`src/rtl/cpu_sequencer.sv`:
```
// Multi-cycle RV32I control sequencer: fetch/decode/execute/memory/writeback,
// memory request handshakes, PC/IR/RF write strobes, cycle/instret counters, sticky halt/fault.
module cpu_sequencer #(
  parameter int CNT_W   = 32,
  parameter int TIMEOUT = 255
) (
  input  logic             clk,
  input  logic             rst_n,
  input  logic             is_load,
  input  logic             is_store,
  input  logic             reg_we,
  input  logic             illegal,
  input  logic             halt_req,
  input  logic             imem_ready,
  input  logic             dmem_ready,
  output logic             imem_req,
  output logic             dmem_req,
  output logic             dmem_we,
  output logic             ir_we,
  output logic             pc_we,
  output logic             rf_we,
  output logic [2:0]       state,
  output logic             halted,
  output logic             fault,
  output logic [CNT_W-1:0] cycle_cnt,
  output logic [CNT_W-1:0] instret_cnt
);

  // Handshake: a request stays high every cycle of FETCH/MEM until the matching
  // ready is seen high in the same cycle; that cycle completes the transfer.

  typedef enum logic [2:0] {
    S_IDLE   = 3'd0,
    S_FETCH  = 3'd1,
    S_DECODE = 3'd2,
    S_EXEC   = 3'd3,
    S_MEM    = 3'd4,
    S_WB     = 3'd5,
    S_HALT   = 3'd6,
    S_FAULT  = 3'd7
  } state_t;

  localparam logic [15:0]      WAIT_MAX = 16'(TIMEOUT);
  localparam logic [CNT_W-1:0] CNT_ONE  = {{(CNT_W-1){1'b0}}, 1'b1};

  state_t           r_state;
  logic [15:0]      r_wait;
  logic [CNT_W-1:0] r_cycle;
  logic [CNT_W-1:0] r_instret;
  logic             w_timeout;

  assign w_timeout = (r_wait == WAIT_MAX);

  always_ff @(posedge clk or negedge rst_n) begin
    if (!rst_n) begin
      r_state   <= S_IDLE;
      r_wait    <= 16'd0;
      r_cycle   <= '0;
      r_instret <= '0;
    end else begin
      if (r_state != S_HALT && r_state != S_FAULT)
        r_cycle <= r_cycle + CNT_ONE;
      case (r_state)
        S_IDLE: begin
          r_state <= S_FETCH;
          r_wait  <= 16'd0;
        end
        S_FETCH: begin
          if (imem_ready)     r_state <= S_DECODE;
          else if (w_timeout) r_state <= S_FAULT;
          else                r_wait  <= r_wait + 16'd1;
        end
        S_DECODE: r_state <= illegal ? S_FAULT : S_EXEC;
        S_EXEC: begin
          if (is_load || is_store) begin
            r_state <= S_MEM;
            r_wait  <= 16'd0;
          end else begin
            r_state <= S_WB;
          end
        end
        S_MEM: begin
          if (dmem_ready)     r_state <= S_WB;
          else if (w_timeout) r_state <= S_FAULT;
          else                r_wait  <= r_wait + 16'd1;
        end
        S_WB: begin
          r_instret <= r_instret + CNT_ONE;
          if (halt_req) begin
            r_state <= S_HALT;
          end else begin
            r_state <= S_FETCH;
            r_wait  <= 16'd0;
          end
        end
        default: r_state <= r_state;
      endcase
    end
  end

  // Strobes depend on the live ready/decoder inputs so a zero-wait access costs no extra cycle.
  always_comb begin
    imem_req = 1'b0;
    dmem_req = 1'b0;
    dmem_we  = 1'b0;
    ir_we    = 1'b0;
    pc_we    = 1'b0;
    rf_we    = 1'b0;
    case (r_state)
      S_FETCH: begin
        imem_req = 1'b1;
        ir_we    = imem_ready;
      end
      S_MEM: begin
        dmem_req = 1'b1;
        dmem_we  = is_store;
      end
      S_WB: begin
        pc_we = 1'b1;
        rf_we = reg_we;
      end
      default: ;
    endcase
  end

  assign state       = r_state;
  assign halted      = (r_state == S_HALT);
  assign fault       = (r_state == S_FAULT);
  assign cycle_cnt   = r_cycle;
  assign instret_cnt = r_instret;

endmodule

```
`config.mk`:
```
export PLATFORM = asap7
export DESIGN_NAME = cpu_sequencer
export DESIGN_NICKNAME = d
export VERILOG_FILES = /design/src/rtl/cpu_sequencer.sv
export SDC_FILE = /design/constraint.sdc
export NUM_CORES = 1
export LEC_CHECK = 0
export BUFFER_PORTS_ARGS = -buffer_cell BUFx2_ASAP7_75t_R
export CAP_MARGIN = 10
export CORE_UTILIZATION = 48
export CORNER = BC
export DETAILED_ROUTE_END_ITERATION = 10
export PLACE_DENSITY = 0.71
export SLEW_MARGIN = 20
export SYNTH_ARGS = -nofsm -noshare
export SYNTH_HDL_FRONTEND = slang
export SYNTH_SLANG_ARGS = --single-unit
export TNS_END_PERCENT = 1
```
`constraint.sdc`:
```
# times in ps, capacitances in fF
create_clock -name clk -period 325 [get_ports clk]
set_clock_uncertainty 10 [all_clocks]
set_input_delay 65 -clock clk [delete_from_list [all_inputs] [get_ports clk]]
set_output_delay 65 -clock clk [all_outputs]
set_load 10 [all_outputs]
```
==> out/results.txt, run 1 <==
Routed wire length -> 1270 µm
CTS tree -> built
Post-Syn Area -> 67.7 µm²
Port Buffers -> 83
DR vias/cell -> 6.68
M4 WL -> 136 µm
Worst EP required -> 250 ps
Antenna Nets Post-Route -> 0
Placed cell area -> 78.6 µm²
Clock-pin slew on the worst setup and hold paths -> 17 ps
Top Layer Used -> M5
Initial DRC count -> 123
Cells after Synth -> 455
Status -> finished, final reports clean
IO Count -> 84
Dpl hpwl -> 953 µm
Nature of the critical path endpoint -> primary output
Synthesis-stage register bit count -> 83
Post-placement cell count -> 692
WL/cell -> 1.80 µm
Crit share post-route -> 94.7%
Slowest stage delay, CP -> 52 ps
RSZ-0062 raised after global routing -> no
TritonCTS Buffers -> 9
HP Class -> in2async
Diode count -> 0
First-pass GRT wire length -> 2060 µm
Leak pwr -> 39.9 nW
Synth top area cells -> DFFASRHQNx1 (47%), XNOR2x2 (12%), OR4x1 (6.2%), OR3x1 (5.8%), INVx1 (5.3%)
Area delta synth->final -> 18.3%
H-tree levels -> 3
# clock sinks -> 83
Largest net degree at the start of global routing -> 61
Num rows -> 43
Maximum clock insertion buffer count -> 2
Post-route setup slack -> 17.3 ps
Hold buffers post-CTS -> 0
Final nets -> 629
Cells along the critical path -> BUFx3 -> INVx1 -> AND3x1 -> AND2x2 -> BUFx2
Critical path data arrival time -> 233 ps
IR drop worst, VDD -> 5280 µV
Layout cell share with drive strength beyond 1 -> 32.0%
Final Hold Fails -> 0
Async SR Flop Fraction -> 100%
CP max stage cell -> DFFASRHQNx1
Die H -> 13.9 µm
Overflow after GRT -> 0
Post-synthesis sequential area ratio -> 46.5%
Kind of critical path -> reg2out
Synth cell types -> 31
Utilization after layout -> 58.3%
Post-synth top area share -> 46.5%
Synth warn -> 1
Final setup fails -> 0
Setup_tns -> 0 ps
# DRC -> 0
Fill cells -> 756
Dpl ws -> 53.5 ps
Core area -> 137 µm²
Cell Count, Final, Fillers Out -> 708
# resized after CTS -> 0
PD cells -> 13600 nW/µm²
Post-CTS setup buffers -> 0
CP max FO -> 11
Fin crit period -> 308 ps
Initial core utilization -> 49.3%
Aggregate global-route resource usage -> 8.17%
Syn Area/Cell -> 0.149 µm²
Count leader, synth -> DFFASRHQNx1
Overall via count from detail_route -> 4726
DIE WIDTH -> 13.9 µm
Fmax -> 3.25 GHz
Pins Over Slew Limit -> 0
Worst slew margin -> 72.7%
Vias in the first global route -> 4264
Top FF cell, synth -> DFFASRHQNx1
MaxCap Viol Count -> 0
Yosys top cell by area -> DFFASRHQNx1
Final GP Congestion -> 0.543
Post-synth top cells -> DFFASRHQNx1 (83), INVx1 (82), XNOR2x2 (52), OR3x1 (45), OR4x1 (41)
WL M2 -> 479 µm
First-pass DRT Iterations -> 4
M3 wire length -> 615 µm
Die area -> 192 µm²
Worst-margin pin slew -> 87.5 ps
Cell area after layout -> 80.0 µm²
Startpoint class of the critical path -> register
Clock latency on the worst-skew pair -> 48 ps
Root buf cell -> BUFx4
placed cells by master (no fill, tap or decap), types with 12 or more instances in the layout:
cell,n
AND2x2,15
BUFx2,84
DFFASRHQNx1,83
INVx1,82
OAI21x1,15
OR2x2,12
OR3x1,45
OR4x1,41
OR5x1,16
TIEHIx1,83
XNOR2x2,52
cells by family after synthesis:
logic type / count (synthesis) / synth area share (%)
flops: 83 / 46.5
buf+inv: 100 / 7.67
xor+xnor: 60 / 14.4
simple gates: 161 / 22.9
compound gates: 50 / 8.49
other cells: 1 / 0.0647
area by class of cell:
cell class / instances / area (µm²) / area share, %
Clock buffer: 10 / 0.991 / 1.24
Tap cell: 86 / 2.51 / 3.13
Inverter: 83 / 3.65 / 4.55
Sequential cell: 83 / 31.5 / 39.3
Tie cell: 83 / 3.63 / 4.54
Multi-Input combinational cell: 271 / 31.0 / 38.7
Timing Repair Buffer: 89 / 6.63 / 8.29
Clock inverter: 3 / 0.219 / 0.273
per-layer routing:
layer,vias up,GRT usage (%)
M7,-,0
M6,0,0
M5,0,2.87
M4,55,3.00
M3,298,15.8
M2,2607,18.7
M1,1766,-
where the power goes:
| part | switching [mW] | internal (mW) |
|---|---|---|
| sequential | 0.0695 | 0.309 |
| clock | 0.125 | 0.0750 |
| combinational | 0.322 | 0.188 |
through the flow:
stage	hold slack (ps)	total power, mW
floorplan	28.3	0.813
global placement	30.5	0.883
detailed placement	30.4	0.887
CTS	15.7	1.09
global route	14.2	1.13
finish	13.9	1.09
state kept, by name, summed over array words and instances (netlist names):
signal and flops:
cycle_cnt 32, state 3, instret_cnt 32, r_wait 16
path summary, 6_finish.rpt:
kind / from / end / slack, ps / cells after the start
worst max-delay path: state[2]$_DFFE_PN0P_ / dmem_we / 17 / 5
worst min-delay path: rst_n / cycle_cnt[27]$_DFFE_PN0P_ / 14 / 1
worst max register to register: instret_cnt[5]$_DFFE_PN0P_ / instret_cnt[29]$_DFFE_PN0P_ / 55 / 5
worst min register to register: r_wait[15]$_DFFE_PN0P_ / r_wait[15]$_DFFE_PN0P_ / 31 / 1
max in group asynchronous: rst_n / r_wait[6]$_DFFE_PN0P_ / 218 / 2
min in group clk: imem_ready / state[2]$_DFFE_PN0P_ / 30 / 3
worst max-delay path, delay by kind of cell (launching register included):
family	cells	cell delay [ps]
simple gates	2	54
buf+inv	3	77
flops	1	52
Note: power is estimated with default switching activity, not from simulation.
==> inputs of run 2 (changes only) <==
--- a/config.mk
+++ b/config.mk
@@ -11,6 +11,7 @@
 export CORNER = BC
 export DETAILED_ROUTE_END_ITERATION = 10
 export PLACE_DENSITY = 0.71
+export SKIP_LAST_GASP = 1
 export SLEW_MARGIN = 20
 export SYNTH_ARGS = -nofsm -noshare
 export SYNTH_HDL_FRONTEND = slang
==> constraint.sdc (replaced) <==
# times in ps, capacitances in fF
create_clock -name clk -period 325 [get_ports clk]
set_clock_uncertainty 10 [all_clocks]
set_input_delay 16.25 -clock clk [delete_from_list [all_inputs] [get_ports clk]]
set_output_delay 16.25 -clock clk [all_outputs]
set_load 10 [all_outputs]
==> out/results.txt, run 2 (synthesized netlist as in run 1, its figures left out) <==
Status -> finished, final reports clean
Overflow after GRT -> 0 (unchanged)
MaxCap Viol Count -> 0 (unchanged)
Initial DRC count -> 96 (-22%)
Critical path data arrival time -> 304 ps (+71 ps)
Pins Over Slew Limit -> 0 (unchanged)
Routed wire length -> 1310 µm (+3.1%)
Comb pwr share -> 45.7% (-1.1 points)
Worst r2r src -> state[1]$_DFFE_PN0P_
CTS tree -> built
Commonest non-fill, non-tap cell in the layout -> BUFx2
WL/cell -> 1.84 µm (+2.1%)
Part of the power in the clock network -> 20.5% (+2.2 points)
Fin crit period -> 279 ps (-28.2 ps)
Clock latency on the worst-skew pair -> 48 ps (about the same)
Register-to-Register Path Depth -> 5 (unchanged)
Utilization after layout -> 58.8% (+0.50 points)
Most common cell on crit path -> OR4x1
RSZ-0062 raised after global routing -> no
Port Buffers -> 83 (unchanged)
Overall via count from detail_route -> 4778 (+1.1%)
# clock sinks -> 83 (unchanged)
Aggregate global-route resource usage -> 8.47% (+0.29 points)
Layout cell share with drive strength beyond 1 -> 32.8% (+0.76 points)
# DRC -> 0 (unchanged)
DIE WIDTH -> 13.9 µm (unchanged)
Fmax -> 3.58 GHz (+10%)
Antenna Nets Post-Route -> 0 (unchanged)
PD cells -> 13800 nW/µm² (+1.4%)
Reg2reg setup slack -> 46 ps (-10 ps)
Final setup fails -> 0 (unchanged)
Internal -> 0.595 mW (+4.0%)
Leak pwr -> 40.4 nW (+1.1%)
TritonCTS Buffers -> 9 (unchanged)
Cells along the critical path -> INVx2 -> OR4x1 -> OR5x1 -> OR4x1 -> XNOR2x2
Vias in the first global route -> 4367 (+2.4%)
First-pass GRT wire length -> 2130 µm (+3.0%)
HP Class -> in2reg
Dpl hpwl -> 977 µm (+2.5%)
Kind of critical path -> reg2reg
Placed cell area -> 78.7 µm² (+0.11%)
Most frequent cells in the layout -> BUFx2 (92), DFFASRHQNx1 (83), TIEHIx1 (83)
Critical Path Sink -> instret_cnt[29]$_DFFE_PN0P_
Final nets -> 635 (+0.95%)
# resized after CTS -> 0 (unchanged)
Startpoint class of the critical path -> register
Flop pwr share -> 33.7% (-1.1 points)
Core area -> 137 µm² (unchanged)
IO Count -> 84 (unchanged)
CP startpoint -> state[1]$_DFFE_PN0P_
Reg-to-reg endpoint -> instret_cnt[29]$_DFFE_PN0P_
Sw frac -> 46.5% (-0.91 points)
First-pass DRT Iterations -> 4 (unchanged)
Worst-margin pin slew -> 103 ps (+15.0 ps)
CP max stage cell -> DFFASRHQNx1
Clock-pin slew on the worst setup and hold paths -> 18 ps (about the same)
Area delta synth->final -> 19.3%
Largest net degree at the start of global routing -> 43 (-30%)
Dpl ws -> 52.3 ps (-1.15 ps)
Slowest stage delay, CP -> 71 ps (+19 ps)
Die area -> 192 µm² (unchanged)
Final GP Congestion -> 0.558 (+2.7%)
Diode count -> 0 (unchanged)
Maximum clock insertion buffer count -> 2 (unchanged)
Post-route setup slack -> 45.5 ps (+28.2 ps)
Initial core utilization -> 49.3% (unchanged)
CP max FO -> 11 (unchanged)
Nature of the critical path endpoint -> register
Net switching power -> 0.518 mW (+0.32%)
H-tree levels -> 3 (unchanged)
Setup_tns -> 0 ps (unchanged)
Worst EP required -> 349 ps (+99 ps)
Die H -> 13.9 µm (unchanged)
Num rows -> 43 (unchanged)
Cell area after layout -> 80.7 µm² (+0.86%)
Root buf cell -> BUFx4
Worst slew margin -> 68.0% (-4.7 points)
Final Hold Fails -> 0 (unchanged)
IR drop worst, VDD -> 4570 µV (-13%)
DR vias/cell -> 6.68 (+0.11%)
Crit share post-route -> 86.0% (-8.7 points)
==> run 2: cell count changes in the layout (fill, tap and decap cells not counted), sizes merged <==
cell,delta
BUF,+8
INV,-1
==> run 2: metrics by stage <==
| step | std cells | total power, mW | hold slack, ps |
|---|---|---|---|
| after detailed placement | 693 | 0.889 | 30.5 |
| after CTS | 715 | 1.12 | 1.46 |
| after global routing | 715 | 1.15 | 1.92 |
| final | 715 | 1.11 | 3.72 |
| after floorplan | 537 | 0.813 | -10.7 |
| after global placement | 693 | 0.886 | 29.9 |
==> run 2: power by group through the flow <==
stage               Combinational [mW]  Clock (mW)  Sequential, mW
floorplan                        0.454           0           0.359
global placement                 0.504           0           0.383
detailed placement               0.506           0           0.384
CTS                              0.510       0.232           0.376
global route                     0.527       0.244           0.380
finish                           0.509       0.228           0.376
==> run 2: layer usage <==
layer / share of wire, % / global-route usage, % / routed length, µm
M4: 9.7 / 2.89 / 128
M6: 0 / 0 / 0
M5: 3.6 / 3.25 / 47
M7: 0 / 0 / 0
M2: 38 / 19.1 / 502
M3: 48 / 16.5 / 634
==> run 2: repair_timing <==
| item | 4_1_cts | 5_1_grt |
|---|---|---|
| setup buffers | 0 | 0 |
| endpoints found under the hold margin | 43 | 0 |
| hold buffers | 8 | 0 |
==> run 2: worst min path at each step <==
stage                                      start                        to  slack, ps  cells after the start
after detailed placement  r_wait[15]$_DFFE_PN0P_    r_wait[15]$_DFFE_PN0P_         31                      1
after CTS                               halt_req      state[2]$_DFFE_PN0P_          1                      4
final                                   halt_req      state[2]$_DFFE_PN0P_          4                      4
after floorplan                            rst_n  cycle_cnt[0]$_DFFE_PN0P_        -11                      0
after global placement    r_wait[15]$_DFFE_PN0P_    r_wait[15]$_DFFE_PN0P_         30                      1
after global routing                    halt_req      state[2]$_DFFE_PN0P_          2                      4
==> run 2: cell type report <==
class,count,area [µm²]
Multi-Input combinational cell,271,31.0
Fill cell,750,56.6
Clock inverter,2,0.146
Sequential cell,83,31.5
Timing Repair Buffer,95,7.04
Tap cell,86,2.51
Inverter,83,3.65
Tie cell,83,3.63
Clock buffer,12,1.34
==> run 2: worst max-delay path: cells and delay by family, from the launching register on <==
kind          cells  cell delay [ps]
flops             1               71
xor+xnor          1               21
simple gates      3              131
buf+inv           1               27
==> inputs of run 3 (changes only) <==
--- a/config.mk
+++ b/config.mk
@@ -5,12 +5,12 @@
 export SDC_FILE = /design/constraint.sdc
 export NUM_CORES = 1
 export LEC_CHECK = 0
-export BUFFER_PORTS_ARGS = -buffer_cell BUFx2_ASAP7_75t_R
 export CAP_MARGIN = 10
 export CORE_UTILIZATION = 48
 export CORNER = BC
 export DETAILED_ROUTE_END_ITERATION = 10
-export PLACE_DENSITY = 0.71
+export DONT_BUFFER_PORTS = 1
+export PLACE_DENSITY = 0.65
 export SKIP_LAST_GASP = 1
 export SLEW_MARGIN = 20
 export SYNTH_ARGS = -nofsm -noshare
==> out/results.txt, run 3 (synthesized netlist as in run 1, its figures left out) <==
RSZ-0062 raised after global routing -> no
Startpoint class of the critical path -> register
Initial core utilization -> 49.3% (unchanged)
Cells along the critical path -> BUFx3 -> INVx1 -> AND3x1 -> AND2x2
Clock latency on the worst-skew pair -> 49 ps (about the same)
Routed wire length -> 1280 µm (-2.4%)
Register-to-Register Path Depth -> 5 (unchanged)
Pins Over Slew Limit -> 0 (unchanged)
M4 WL -> 142 µm (+11%)
Final Hold Fails -> 0 (unchanged)
# clock sinks -> 83 (unchanged)
Num rows -> 43 (unchanged)
Total power -> 1.16 mW (+3.8%)
CTS tree -> built
Final nets -> 560 (-12%)
Cell area after layout -> 76.2 µm² (-5.6%)
Post-placement cell count -> 614 (-11%)
Cell Count, Final, Fillers Out -> 642 (-10%)
Hold WS -> 0.253 ps (-3.47 ps)
Critical path data arrival time -> 258 ps (-46 ps)
IO Count -> 84 (unchanged)
Fin crit period -> 284 ps (+4.37 ps)
Placed cell area -> 72.9 µm² (-7.3%)
Vias in the first global route -> 4042 (-7.4%)
CP max stage cell -> DFFASRHQNx1
Worst EP required -> 299 ps (-51 ps)
WL M2 -> 489 µm (-2.6%)
Final GP Congestion -> 0.560 (+0.47%)
Initial DRC count -> 117 (+22%)
Dpl hpwl -> 933 µm (-4.5%)
Port Buffers -> 0 (-100%)
Antenna Nets Post-Route -> 0 (unchanged)
Maximum clock insertion buffer count -> 2 (unchanged)
M3 wire length -> 610 µm (-3.8%)
DR vias/cell -> 7.00 (+4.8%)
Aggregate global-route resource usage -> 8.34% (-0.13 points)
H-tree levels -> 3 (unchanged)
Reg-to-reg endpoint -> cycle_cnt[30]$_DFFE_PN0P_
Most frequent cells in the layout -> DFFASRHQNx1 (83), TIEHIx1 (83), INVx1 (82)
Overall via count from detail_route -> 4495 (-5.9%)
Die area -> 192 µm² (unchanged)
Diode count -> 0 (unchanged)
Kind of critical path -> reg2out
HP Class -> in2async
Root buf cell -> BUFx4
Reg2reg setup slack -> 52 ps (+7 ps)
Setup_tns -> 0 ps (unchanged)
DIE WIDTH -> 13.9 µm (unchanged)
Worst-margin pin slew -> 117 ps (+14.1 ps)
Slowest stage delay, CP -> 59 ps (-12 ps)
First-pass GRT wire length -> 2070 µm (-2.4%)
Core area -> 137 µm² (unchanged)
# DRC -> 0 (unchanged)
Area delta synth->final -> 12.6%
PD cells -> 15200 nW/µm² (+10%)
Post-route setup slack -> 41.1 ps (-4.37 ps)
Utilization after layout -> 55.5% (-3.3 points)
Largest net degree at the start of global routing -> 84 (+95%)
CP max FO -> 8 (-3)
Crit share post-route -> 87.3% (+1.3 points)
WL/cell -> 2.00 µm (+8.7%)
TritonCTS Buffers -> 9 (unchanged)
Clock-pin slew on the worst setup and hold paths -> 19 ps (about the same)
Worst slew margin -> 63.6% (-4.4 points)
Fmax -> 3.52 GHz (-1.5%)
IR drop worst, VDD -> 4440 µV (-2.9%)
MaxCap Viol Count -> 0 (unchanged)
Status -> finished, final reports clean
Post-CTS setup buffers -> 0 (unchanged)
Die H -> 13.9 µm (unchanged)
Worst r2r src -> state[1]$_DFFE_PN0P_
Layout cell share with drive strength beyond 1 -> 23.9% (-8.8 points)
Dpl ws -> 56.1 ps (+3.76 ps)
Overflow after GRT -> 0 (unchanged)
Nature of the critical path endpoint -> primary output
Leak pwr -> 36.8 nW (-8.9%)
First-pass DRT Iterations -> 4 (unchanged)
Final setup fails -> 0 (unchanged)
==> run 3: cell type report <==
class | instances | area (µm²)
Clock inverter | 1 | 0.102
Inverter | 83 | 3.65
Tap cell | 86 | 2.51
Sequential cell | 83 | 31.5
Clock buffer | 15 | 2.10
Multi-Input combinational cell | 271 | 31.0
Fill cell | 746 | 61.1
Timing Repair Buffer | 20 | 1.78
Tie cell | 83 | 3.63
==> run 3: per-layer routing <==
layer  vias up  part of all wire, %  GRT usage, %
M1        1629                    -             -
M2        2522                   38          19.6
M3         293                   48          15.8
M4          51                   11          3.43
M5           0                  3.1          2.35
M6           0                    0             0
M7           -                    0             0
==> run 3: worst max path at each step <==
stage                         start                        end  slack [ps]  depth (start not counted)
5_1_grt        state[2]$_DFFE_PN0P_                    dmem_we          34                          4
2_1_floorplan  state[2]$_DFFE_PN0P_      r_wait[1]$_DFFE_PN0P_          53                          7
3_5_place_dp   state[1]$_DFFE_PN0P_  cycle_cnt[30]$_DFFE_PN0P_          56                          5
6_report       state[2]$_DFFE_PN0P_                    dmem_we          41                          4
3_3_place_gp   state[1]$_DFFE_PN0P_  cycle_cnt[30]$_DFFE_PN0P_          60                          5
4_1_cts        state[2]$_DFFE_PN0P_                    dmem_we          43                          4
==> run 3: critical path: cells and delay by family, from the launching register on <==
family        cells  cell delay, ps
flops             1              59
simple gates      2              99
buf+inv           2              47
==> run 3: power breakdown <==
group | switching, mW | internal (mW)
logic | 0.313 | 0.160
registers | 0.0709 | 0.309
clock network | 0.135 | 0.169
==> run 3: what timing repair did <==
item	4_1_cts	5_1_grt
hold buffers	12	0
hold endpoints to repair	86	0
endpoints found under the setup margin	0	0
